--- config.mk ---
export PLATFORM = asap7
export DESIGN_NAME = matmul_seq_ctrl
export DESIGN_NICKNAME = d
export VERILOG_FILES = /design/src/rtl/matmul_seq_ctrl.sv
export SDC_FILE = /design/constraint.sdc
export NUM_CORES = 1
export LEC_CHECK = 0
export BUFFER_PORTS_ARGS = -buffer_cell BUFx2_ASAP7_75t_R
export CAP_MARGIN = 25
export CORE_ASPECT_RATIO = 1.1
export CORE_MARGIN = 0.75
export CORE_UTILIZATION = 45
export CORNER = TC
export CTS_CLUSTER_DIAMETER = 5
export DETAILED_ROUTE_END_ITERATION = 8
export GPL_ROUTABILITY_DRIVEN = 0
export HOLD_SLACK_MARGIN = 15.0
export PLACE_DENSITY = 0.64
export SLEW_MARGIN = 30
export SYNTH_ARGS = -nofsm -noshare
export SYNTH_HDL_FRONTEND = slang
export SYNTH_SLANG_ARGS = --single-unit
--- constraint.sdc ---
# times in ps, capacitances in fF
create_clock -name clk -period 1029 [get_ports clk]
set_clock_uncertainty 15 [all_clocks]
set_input_delay 308.7 -clock clk [delete_from_list [all_inputs] [get_ports clk]]
set_output_delay 308.7 -clock clk [all_outputs]
set_load 1 [all_outputs]
--- src/rtl/matmul_seq_ctrl.sv ---
// matmul_seq_ctrl: sequencing controller for the UART-driven matrix multiplier.
// Frames the received byte stream (start byte, size, A elements, B elements),
// writes operands into the A/B memories, starts the multiplier, then streams
// the N x N result back byte by byte (MSB first) through the UART TX handshake.
// Optional feature macro: RX_TIMEOUT_EN (inter-byte receive timeout).
module matmul_seq_ctrl #(
   parameter int         MAX_DIM        = 8,
   parameter int         RES_BYTES      = 2,
   parameter logic [7:0] START_BYTE     = 8'hA5,
   parameter int         TIMEOUT_CYCLES = 1000000,
   localparam int        SW             = $clog2(MAX_DIM + 1),
   localparam int        AW             = (MAX_DIM > 1) ? $clog2(MAX_DIM * MAX_DIM) : 1,
   localparam int        BW             = (RES_BYTES > 1) ? $clog2(RES_BYTES) : 1
) (
   input  logic          clk,
   input  logic          rst_n,
   input  logic          rx_valid,
   input  logic [7:0]    rx_data,
   input  logic          tx_busy,
   input  logic          mult_done,
   output logic          tx_start,
   output logic [AW-1:0] res_rd_addr,
   output logic [BW-1:0] res_byte_sel,
   output logic          mem_wr_en_a,
   output logic          mem_wr_en_b,
   output logic [AW-1:0] mem_wr_addr,
   output logic [7:0]    mem_wr_data,
   output logic          mult_start,
   output logic [SW-1:0] matrix_size,
   output logic [2:0]    state,
   output logic          busy,
   output logic          frame_done,
   output logic          err_size,
   output logic          err_timeout
);

   // Element counter is as wide as N*N so the last-element compare never truncates
   localparam int         CW    = 2 * SW;
   localparam int         TW    = $clog2(MAX_DIM * MAX_DIM * RES_BYTES + 1);
   localparam logic [8:0] MAX_B = 9'(MAX_DIM);

   localparam logic [2:0] S_IDLE    = 3'd0;
   localparam logic [2:0] S_RX_SIZE = 3'd1;
   localparam logic [2:0] S_RX_A    = 3'd2;
   localparam logic [2:0] S_RX_B    = 3'd3;
   localparam logic [2:0] S_COMPUTE = 3'd4;
   localparam logic [2:0] S_TX_SEND = 3'd5;
   localparam logic [2:0] S_TX_WAIT = 3'd6;

   logic [2:0]    state_q, state_d;
   logic [SW-1:0] size_q, size_d;
   logic [CW-1:0] elem_q, elem_d;
   logic [TW-1:0] txcnt_q, txcnt_d;
   logic          guard_q, guard_d;
   logic          err_size_q, err_size_d;
   logic          busy_q;
   logic          wr_a_q, wr_a_d;
   logic          wr_b_q, wr_b_d;
   logic [AW-1:0] wr_addr_q, wr_addr_d;
   logic [7:0]    wr_data_q, wr_data_d;
   logic          mstart_q, mstart_d;
   logic          txstart_q, txstart_d;
   logic          fdone_q, fdone_d;
   logic [AW-1:0] rd_addr_q, rd_addr_d;
   logic [BW-1:0] bsel_q, bsel_d;

   logic [CW-1:0] nn;
   logic [CW-1:0] nn_m1;
   logic [TW-1:0] tx_last;
   logic [TW-1:0] txcnt_inc;
   logic          start_ok;
   logic          size_ok;
   logic          to_expire;

   assign nn        = {{SW{1'b0}}, size_q} * {{SW{1'b0}}, size_q};
   assign nn_m1     = nn - CW'(1);
   assign tx_last   = TW'(nn) * TW'(RES_BYTES) - TW'(1);
   assign txcnt_inc = txcnt_q + TW'(1);
   assign start_ok  = rx_valid && (rx_data == START_BYTE);
   assign size_ok   = (rx_data != 8'd0) && ({1'b0, rx_data} <= MAX_B);

   // Next-state and next-output decode for the framing / compute / transmit sequence
   always_comb begin
      state_d    = state_q;
      size_d     = size_q;
      elem_d     = elem_q;
      txcnt_d    = txcnt_q;
      guard_d    = 1'b0;
      err_size_d = err_size_q;
      wr_a_d     = 1'b0;
      wr_b_d     = 1'b0;
      wr_addr_d  = wr_addr_q;
      wr_data_d  = wr_data_q;
      mstart_d   = 1'b0;
      txstart_d  = 1'b0;
      fdone_d    = 1'b0;
      rd_addr_d  = rd_addr_q;
      bsel_d     = bsel_q;
      case (state_q)
         S_IDLE: begin
            if (start_ok) begin
               state_d    = S_RX_SIZE;
               err_size_d = 1'b0;
            end
         end
         S_RX_SIZE: begin
            if (rx_valid) begin
               if (size_ok) begin
                  size_d  = SW'(rx_data);
                  elem_d  = '0;
                  state_d = S_RX_A;
               end else begin
                  err_size_d = 1'b1;
                  state_d    = S_IDLE;
               end
            end
         end
         S_RX_A, S_RX_B: begin
            if (rx_valid) begin
               wr_a_d    = (state_q == S_RX_A);
               wr_b_d    = (state_q == S_RX_B);
               wr_addr_d = AW'(elem_q);
               wr_data_d = rx_data;
               if (elem_q == nn_m1) begin
                  elem_d = '0;
                  if (state_q == S_RX_A) begin
                     state_d = S_RX_B;
                  end else begin
                     state_d  = S_COMPUTE;
                     mstart_d = 1'b1;
                  end
               end else begin
                  elem_d = elem_q + CW'(1);
               end
            end
         end
         S_COMPUTE: begin
            if (mult_done) begin
               state_d   = S_TX_SEND;
               txcnt_d   = '0;
               rd_addr_d = '0;
               bsel_d    = '0;
            end
         end
         S_TX_SEND: begin
            if (!tx_busy) begin
               txstart_d = 1'b1;
               guard_d   = 1'b1;
               state_d   = S_TX_WAIT;
            end
         end
         S_TX_WAIT: begin
            // guard_q marks the first cycle, where the UART has not yet raised busy
            if (!guard_q && !tx_busy) begin
               if (txcnt_q == tx_last) begin
                  fdone_d = 1'b1;
                  state_d = S_IDLE;
               end else begin
                  txcnt_d   = txcnt_inc;
                  rd_addr_d = AW'(txcnt_inc / TW'(RES_BYTES));
                  bsel_d    = BW'(txcnt_inc % TW'(RES_BYTES));
                  state_d   = S_TX_SEND;
               end
            end
         end
         default: state_d = S_IDLE;
      endcase
      if (to_expire) state_d = S_IDLE;
   end

   // FSM state, counters and sticky size error
   always_ff @(posedge clk or negedge rst_n) begin
      if (!rst_n) begin
         state_q    <= S_IDLE;
         size_q     <= '0;
         elem_q     <= '0;
         txcnt_q    <= '0;
         guard_q    <= 1'b0;
         err_size_q <= 1'b0;
         busy_q     <= 1'b0;
      end else begin
         state_q    <= state_d;
         size_q     <= size_d;
         elem_q     <= elem_d;
         txcnt_q    <= txcnt_d;
         guard_q    <= guard_d;
         err_size_q <= err_size_d;
         busy_q     <= (state_d != S_IDLE);
      end
   end

   // Registered memory, multiplier and transmit interface outputs
   always_ff @(posedge clk or negedge rst_n) begin
      if (!rst_n) begin
         wr_a_q    <= 1'b0;
         wr_b_q    <= 1'b0;
         wr_addr_q <= '0;
         wr_data_q <= '0;
         mstart_q  <= 1'b0;
         txstart_q <= 1'b0;
         fdone_q   <= 1'b0;
         rd_addr_q <= '0;
         bsel_q    <= '0;
      end else begin
         wr_a_q    <= wr_a_d;
         wr_b_q    <= wr_b_d;
         wr_addr_q <= wr_addr_d;
         wr_data_q <= wr_data_d;
         mstart_q  <= mstart_d;
         txstart_q <= txstart_d;
         fdone_q   <= fdone_d;
         rd_addr_q <= rd_addr_d;
         bsel_q    <= bsel_d;
      end
   end

`ifdef RX_TIMEOUT_EN
   localparam int             TOW     = $clog2(TIMEOUT_CYCLES + 1);
   localparam logic [TOW-1:0] TO_LAST = TOW'(TIMEOUT_CYCLES - 1);

   logic [TOW-1:0] to_cnt_q;
   logic           err_to_q;
   logic           rx_phase;

   assign rx_phase  = (state_q == S_RX_SIZE) || (state_q == S_RX_A) || (state_q == S_RX_B);
   // A byte arriving on the expiry cycle wins: expiry requires rx_valid low
   assign to_expire = rx_phase && !rx_valid && (to_cnt_q == TO_LAST);

   // Count idle cycles between received bytes; expiry aborts the frame
   always_ff @(posedge clk or negedge rst_n) begin
      if (!rst_n) begin
         to_cnt_q <= '0;
         err_to_q <= 1'b0;
      end else begin
         if (rx_phase && !rx_valid && !to_expire) to_cnt_q <= to_cnt_q + TOW'(1);
         else                                     to_cnt_q <= '0;
         if (state_q == S_IDLE && start_ok) err_to_q <= 1'b0;
         else if (to_expire)                err_to_q <= 1'b1;
      end
   end

   assign err_timeout = err_to_q;
`else
   logic unused_timeout_cfg;
   assign unused_timeout_cfg = ^TIMEOUT_CYCLES;
   assign to_expire          = 1'b0;
   assign err_timeout        = 1'b0;
`endif

   assign state        = state_q;
   assign busy         = busy_q;
   assign matrix_size  = size_q;
   assign err_size     = err_size_q;
   assign mem_wr_en_a  = wr_a_q;
   assign mem_wr_en_b  = wr_b_q;
   assign mem_wr_addr  = wr_addr_q;
   assign mem_wr_data  = wr_data_q;
   assign mult_start   = mstart_q;
   assign tx_start     = txstart_q;
   assign frame_done   = fdone_q;
   assign res_rd_addr  = rd_addr_q;
   assign res_byte_sel = bsel_q;

endmodule

==> impl_metrics.csv, run 1 <==
group,metric,value,unit
timing,finalSetupViolations,0,
grt,grt_usage,0.0821,
die,core,86.6,sq um
cells_and_area,multi_input_area,19.1,sq um
worst_hold_path,worstHoldEndpoint,"err_size",
grt,grt.overflow.total,0,
route,wl_m3,379,um
synth,synth-seq-cells,44,
route,drc,0,
clock_network,cts_max_path_buffers,2,
clock_network,cts_resized,0,
clock_network,cts_sinks,44,
grt,use_m2,0.190,
clock_network,cts_setup_buffers,0,
grt,grt_pass1_wl,1280,um
route,drtAntennaViolNets,0,
die,std_cell_rows,36,
synth,netlist_instances,304,
setup_path,crit_type,"input port to flop",
clock_network,cts_buffers,5,
timing,slew_viol_final,0,
placed_design,placed_area,45.6,sq um
timing,min_period,584,ps
synth,synth_cell_types,35,
die,fp.dieH,11.4,um
cells_and_area,drive_gt1_frac,0.316,
cells_and_area,area_growth,16.3,%
job,maxCapViolations,0,
timing,hold_viol,0,
clock_network,clockRootBuffer,"BUFx2",
grt,grt_pass1_vias,2772,
timing,fmax,1.71,GHz
setup_path,reg2reg_slack,583,ps
power,peakVddDrop,0.000482,V
setup_path,critPathMaxFanout,8,
setup_path,rr_worst_depth,8,
cells_and_area,final_core_util,0.534,
worst_hold_path,min_from,"err_size",
timing,fin_ws,445,ps
placed_design,post-dp-hpwl,568,um
worst_hold_path,hold_depth,1,
synth,syn_area,39.8,sq um
clock_network,cts_tree,"built",
route,wl_m2,301,um
clock_network,clk_pin_slew_worst_paths,41,ps
setup_path,regToRegEndpoint,"busy",
timing,rsz0062_at_grt,"false",
cells_and_area,regArea,16.7,sq um
grt,busiest_layer,"M2",
cells_and_area,diodes,0,
die,fp.dieW,10.5,um
setup_path,arrival,608,ps
timing,worst_pin_slew,197,ps
grt,grtUsagem4,0.0217,
clock_network,cts_hold_buf,0,
route,num_vias,2864,
synth,postSynthAreaPerCell,0.131,sq um
placed_design,port_buffers,47,
route,drt_first_pass_iters,3,
timing,relSlewSlack,0.386,
synth,ys_top_cells_by_area,"DFFASRHQNx1, AND2x2, AO21x1",
cells_and_area,finish.net_count,395,
setup_path,cp-end-kind,"flop",
synth,synth_top_area_cell,"DFFASRHQNx1",
outcome,status,"finished, final reports clean",
setup_path,startpoint_type,"input port",
power,p_per_area,2080,nW/um^2
setup_path,regToRegStartpoint,"matrix_size[0]",
grt,grtUsagem3,0.167,
setup_path,critPathRequiredTime,1053,ps
die,ios,49,
route,drt_iter0_markers,109,
power,p_leak,34.9,nW
clock_network,htreeDepth,2,
route,drt-vias-per-instance,6.29,
route,drt_wl_total,754,um
synth,synth_top_area_frac,0.419,
route,wire_per_inst,1.66,um
timing,fin_crit_sh,0.567,
route,wl_m4,52,um
clock_network,clk_latency,55,ps
synth,synth_warnings,1,
die,start_util,0.459,
cells_and_area,final_cell_area,46.3,sq um
worst_hold_path,hold_path.class,"flop to flop",
die,dieArea,119,sq um
grt,grt_max_degree,45,
placed_design,dp_slack,388,ps
timing,fin_setup_tns,0,ps
cells_and_area,n_fill_cell,515,
synth,yosysSeqAreaShare,0.419,
cell usage after synthesis (all sizes together):
cell / number
AND5: 2
OA21: 12
OAI22: 2
XOR2: 6
NOR2: 8
TIELO: 1
OR3: 18
AO32: 2
AOI21: 5
AO21: 24
AND2: 26
OA211: 4
OR2: 7
OR4: 9
OR5: 4
NAND2: 16
BUF: 19
INV: 51
XNOR2: 7
AND3: 19
DFFASRHQN: 44
AO22: 1
TIEHI: 1
OAI21: 5
AND4: 6
AOI221: 1
AOI211: 3
AO221: 1
report_power, final:
group,internal (W),switching (W)
sequential,0.0000418,0.00000529
combinational,0.0000118,0.0000107
clock,0.0000104,0.0000164
metrics by stage:
stage                     hold WS (ps)  cells  total power, W
after floorplan                   39.7    347       0.0000644
after global placement            42.1    447       0.0000709
after detailed placement          42.2    447       0.0000710
after CTS                         39.4    455       0.0000972
after global routing              43.9    455        0.000100
final                             40.6    455       0.0000963
placed cells by master (no fill, tap or decap), types with 6 or more instances in the layout:
| master | synthesis | final |
|---|---|---|
| BUFx2 | 13 | 53 |
| XOR2x2 | 6 | 6 |
| AO21x1 | 24 | 24 |
| OR2x2 | 7 | 7 |
| INVx1 | 46 | 46 |
| OR4x1 | 9 | 9 |
| OR3x1 | 18 | 18 |
| OA21x2 | 12 | 12 |
| AND2x2 | 26 | 26 |
| AND3x1 | 19 | 19 |
| NOR2x1 | 8 | 8 |
| NAND2x1 | 16 | 16 |
| DFFASRHQNx1 | 44 | 44 |
| TIEHIx1 | 1 | 44 |
worst max-delay path by stage:
| stage | startpoint | to | slack (ps) |
|---|---|---|---|
| global placement | rx_valid | elem_q[7] | 391 |
| floorplan | rx_valid | elem_q[7] | 425 |
| CTS | rx_valid | elem_q[7] | 447 |
| finish | rx_valid | elem_q[7] | 445 |
| global route | rx_valid | elem_q[7] | 438 |
| detailed placement | rx_valid | elem_q[7] | 388 |
per-layer routing:
| layer | up-vias | share of wire |
|---|---|---|
| M6 | 0 | 0 |
| M7 | - | 0 |
| M3 | 146 | 0.50 |
| M4 | 28 | 0.069 |
| M2 | 1580 | 0.40 |
| M1 | 1110 | - |
| M5 | 0 | 0.028 |
cells by family after synthesis:
family / synth area share
compound gates: 0.163
xor+xnor: 0.0532
buf+inv: 0.0990
flops: 0.419
other cells: 0.00220
simple gates: 0.263
worst max-delay path, stage by stage:
cell	delay [ps]
BUFx2	19
INVx1	14
OR5x1	49
OR3x1	43
AND2x2	39
OR3x1	42
OR3x1	37
XOR2x2	36
AND2x2	19
area by class of cell:
| class | count | area share |
|---|---|---|
| well taps | 72 | 0.0454 |
| repair buffers | 47 | 0.0740 |
| flip-flops and latches | 44 | 0.360 |
| tie cells | 45 | 0.0425 |
| multi-input cells | 188 | 0.412 |
| clock inverters | 1 | 0.00158 |
| inverters | 51 | 0.0501 |
| clock buffers | 7 | 0.0139 |
state kept, by name, summed over array words and instances (netlist names):
register,flops
elem_q,8
mem_wr_data,8
txcnt_q,7
mem_wr_addr,6
matrix_size,4
state,3
busy,1
err_size,1
frame_done,1
mem_wr_en_a,1
mem_wr_en_b,1
mult_start,1
res_byte_sel,1
tx_start,1
Power figures use the tool's default switching activity.
==> run 2: changes to the inputs <==
--- a/config.mk
+++ b/config.mk
@@ -5,6 +5,7 @@
 export SDC_FILE = /design/constraint.sdc
 export NUM_CORES = 1
 export LEC_CHECK = 0
+export ABC_AREA = 1
 export BUFFER_PORTS_ARGS = -buffer_cell BUFx2_ASAP7_75t_R
 export CAP_MARGIN = 25
 export CORE_ASPECT_RATIO = 1.1
==> constraint.sdc (replaced) <==
# times in ps, capacitances in fF
create_clock -name clk -period 580 [get_ports clk]
set_clock_uncertainty 15 [all_clocks]
set_input_delay 174 -clock clk [delete_from_list [all_inputs] [get_ports clk]]
set_output_delay 174 -clock clk [all_outputs]
set_load 1 [all_outputs]
==> run 2 against run 1 <==
  * Utilization is 0.67 points lower
  * Worst hold slack gained 6.5 ps
  * Critical path depth fell by 7
  * Wire length is 7.7% higher
  * Combinational power rose to 7.7 times the previous value
  * Via count up 5.2%
  * Sequential share of layout area shrank 3.8 points
  * Worst setup slack worse by 310 ps
  * Largest power group is now combinational cells
==> impl_metrics.csv, run 2 <==
group,metric,value,unit
setup_path,critPathMaxFanout,11,
cells_and_area,stdcell_count,505,
setup_path,cp-end-kind,"output pin",
power,p_leak,38.2,nW
clock_network,cts_resized,0,
grt,grt_max_degree,45,
timing,rsz0062_at_grt,"false",
synth,netlist_instances,349,
power,p_per_area,6810,nW/um^2
synth,synth-seq-cells,44,
clock_network,cts_setup_buffers,0,
die,core,98.1,sq um
grt,grt.overflow.total,0,
die,dieArea,134,sq um
synth,yosys_most_used_dff,"DFFASRHQNx1",
clock_network,clk_pin_slew_worst_paths,43,ps
route,drt-vias-per-instance,5.96,
setup_path,cp_slowest_stage_delay,123,ps
synth,synth.most_common_cell,"INVx1",
synth,ys_top_cells_by_area,"DFFASRHQNx1, NOR2x1, OAI21x1",
placed_design,port_buffers,47,
route,drt_wl_total,812,um
synth,async_reset_ff_frac,1.00,
cells_and_area,multi_input_area,23.4,sq um
cells_and_area,layout_common_cells,"INVx1, BUFx2, DFFASRHQNx1, TIEHIx1, NOR2x1",
die,ios,49,
placed_design,post-dp-hpwl,645,um
route,drt_first_pass_iters,2,
power,total_power,0.000352,W
grt,grt_pass1_vias,2921,
job,maxCapViolations,0,
cells_and_area,layout_commonest_cell,"INVx1",
setup_path,crit_type,"flop to output pin",
die,fp.dieW,11.1,um
placed_design,placed_cells_incl_taps,497,
cells_and_area,drive_gt1_frac,0.270,
setup_path,crit_chain,"INVx2 -> BUFx2",
clock_network,cts_sinks,44,
timing,worst_pin_slew,205,ps
cells_and_area,finish.net_count,441,
synth,synth_warnings,1,
cells_and_area,regArea,16.7,sq um
synth,yosysSeqAreaShare,0.366,
clock_network,clk_latency,58,ps
setup_path,worst-path-buf-inv,2,
timing,min_period,445,ps
setup_path,crit_slowest_cell,"DFFASRHQNx1",
clock_network,cts_max_path_buffers,2,
timing,slew_viol_final,0,
timing,fmax,2.25,GHz
setup_path,critPathRequiredTime,391,ps
die,start_util,0.464,
synth,syn_area,45.5,sq um
clock_network,htreeDepth,2,
timing,worst_hold_slack,47.1,ps
worst_hold_path,hold_path.class,"flop to flop",
synth,synthTopCellsByCount,"INVx1, DFFASRHQNx1, NOR2x1, AO21x1, AND3x1",
setup_path,startpoint_type,"flop",
clock_network,cts_buffers,5,
timing,relSlewSlack,0.358,
cells_and_area,n_fill_cell,569,
cells_and_area,final_core_util,0.528,
clock_network,cts_hold_buf,0,
power,peakVddDrop,0.00216,V
die,std_cell_rows,38,
synth,synth_cell_types,35,
clock_network,clockRootBuffer,"BUFx2",
outcome,status,"finished, final reports clean",
synth,postSynthAreaPerCell,0.130,sq um
synth,synth_top_area_cell,"DFFASRHQNx1",
clock_network,cts_tree,"built",
route,drc,0,
route,drt_iter0_markers,56,
setup_path,crit_family,"flip-flops",
timing,finalSetupViolations,0,
route,wire_per_inst,1.61,um
timing,hold_viol,0,
cells_and_area,area_growth,13.6,%
timing,fin_crit_sh,0.768,
route,drtAntennaViolNets,0,
synth,synth_top_area_frac,0.366,
grt,grt_pass1_wl,1360,um
timing,fin_setup_tns,0,ps
grt,grt_usage,0.0782,
cells_and_area,diodes,0,
die,fp.dieH,12.0,um
setup_path,arrival,256,ps
route,num_vias,3012,
==> run 2: where the power goes <==
group          switching, W  internal, W
clock network     0.0000308    0.0000184
registers         0.0000248     0.000104
logic             0.0000984    0.0000759
total              0.000154     0.000198
==> run 2: cell type report <==
| class | count | area share |
|---|---|---|
| clock buffer | 7 | 0.0124 |
| clock inverter | 1 | 0.00141 |
| inverter | 68 | 0.0631 |
| multi-input combinational | 216 | 0.452 |
| sequential | 44 | 0.322 |
| tap | 76 | 0.0428 |
| tie | 45 | 0.0380 |
| timing repair buffer | 48 | 0.0679 |
==> run 2: path summary, 6_finish.rpt <==
check                               start        endpoint  slack [ps]  cells past startpoint
setup / recovery           matrix_size[2]  matrix_size[2]         135                      2
hold / removal                  elem_q[2]       elem_q[2]          47                      1
setup reg to reg           matrix_size[2]    res_byte_sel         148                     10
hold reg to reg                 elem_q[2]       elem_q[2]          47                      1
max in group asynchronous           rst_n  mem_wr_addr[2]         373                      1
min in group asynchronous           rst_n  mem_wr_data[4]         130                      1
==> run 2: through the flow <==
| step | instance area (sq um) | setup WS, ps |
|---|---|---|
| 6_report | 51.7 | 135 |
| 2_1_floorplan | 47.4 | 158 |
| 5_1_grt | 51.7 | 121 |
| 3_5_place_dp | 51.0 | 113 |
| 3_3_place_gp | 51.0 | 122 |
| 4_1_cts | 51.7 | 134 |
==> run 2: layer usage <==
| layer | global-route usage | wire (um) | vias to the layer above |
|---|---|---|---|
| M4 | 0.0206 | 54 | 28 |
| M1 | - | - | 1189 |
| M5 | 0.0224 | 23 | 0 |
| M2 | 0.179 | 317 | 1663 |
| M7 | 0 | 0 | - |
| M3 | 0.159 | 416 | 132 |
| M6 | 0 | 0 | 0 |
==> run 2: cells by family (layout without fill, tap and decap cells) <==
family | after synthesis | in the layout | synth area share
AO/OA/AOI/OAI | 70 | 70 | 0.166
XOR/XNOR | 16 | 16 | 0.0570
buffers and inverters | 87 | 124 | 0.118
flip-flops | 44 | 44 | 0.366
other | 2 | 45 | 0.00192
AND/OR/NAND/NOR | 130 | 130 | 0.291
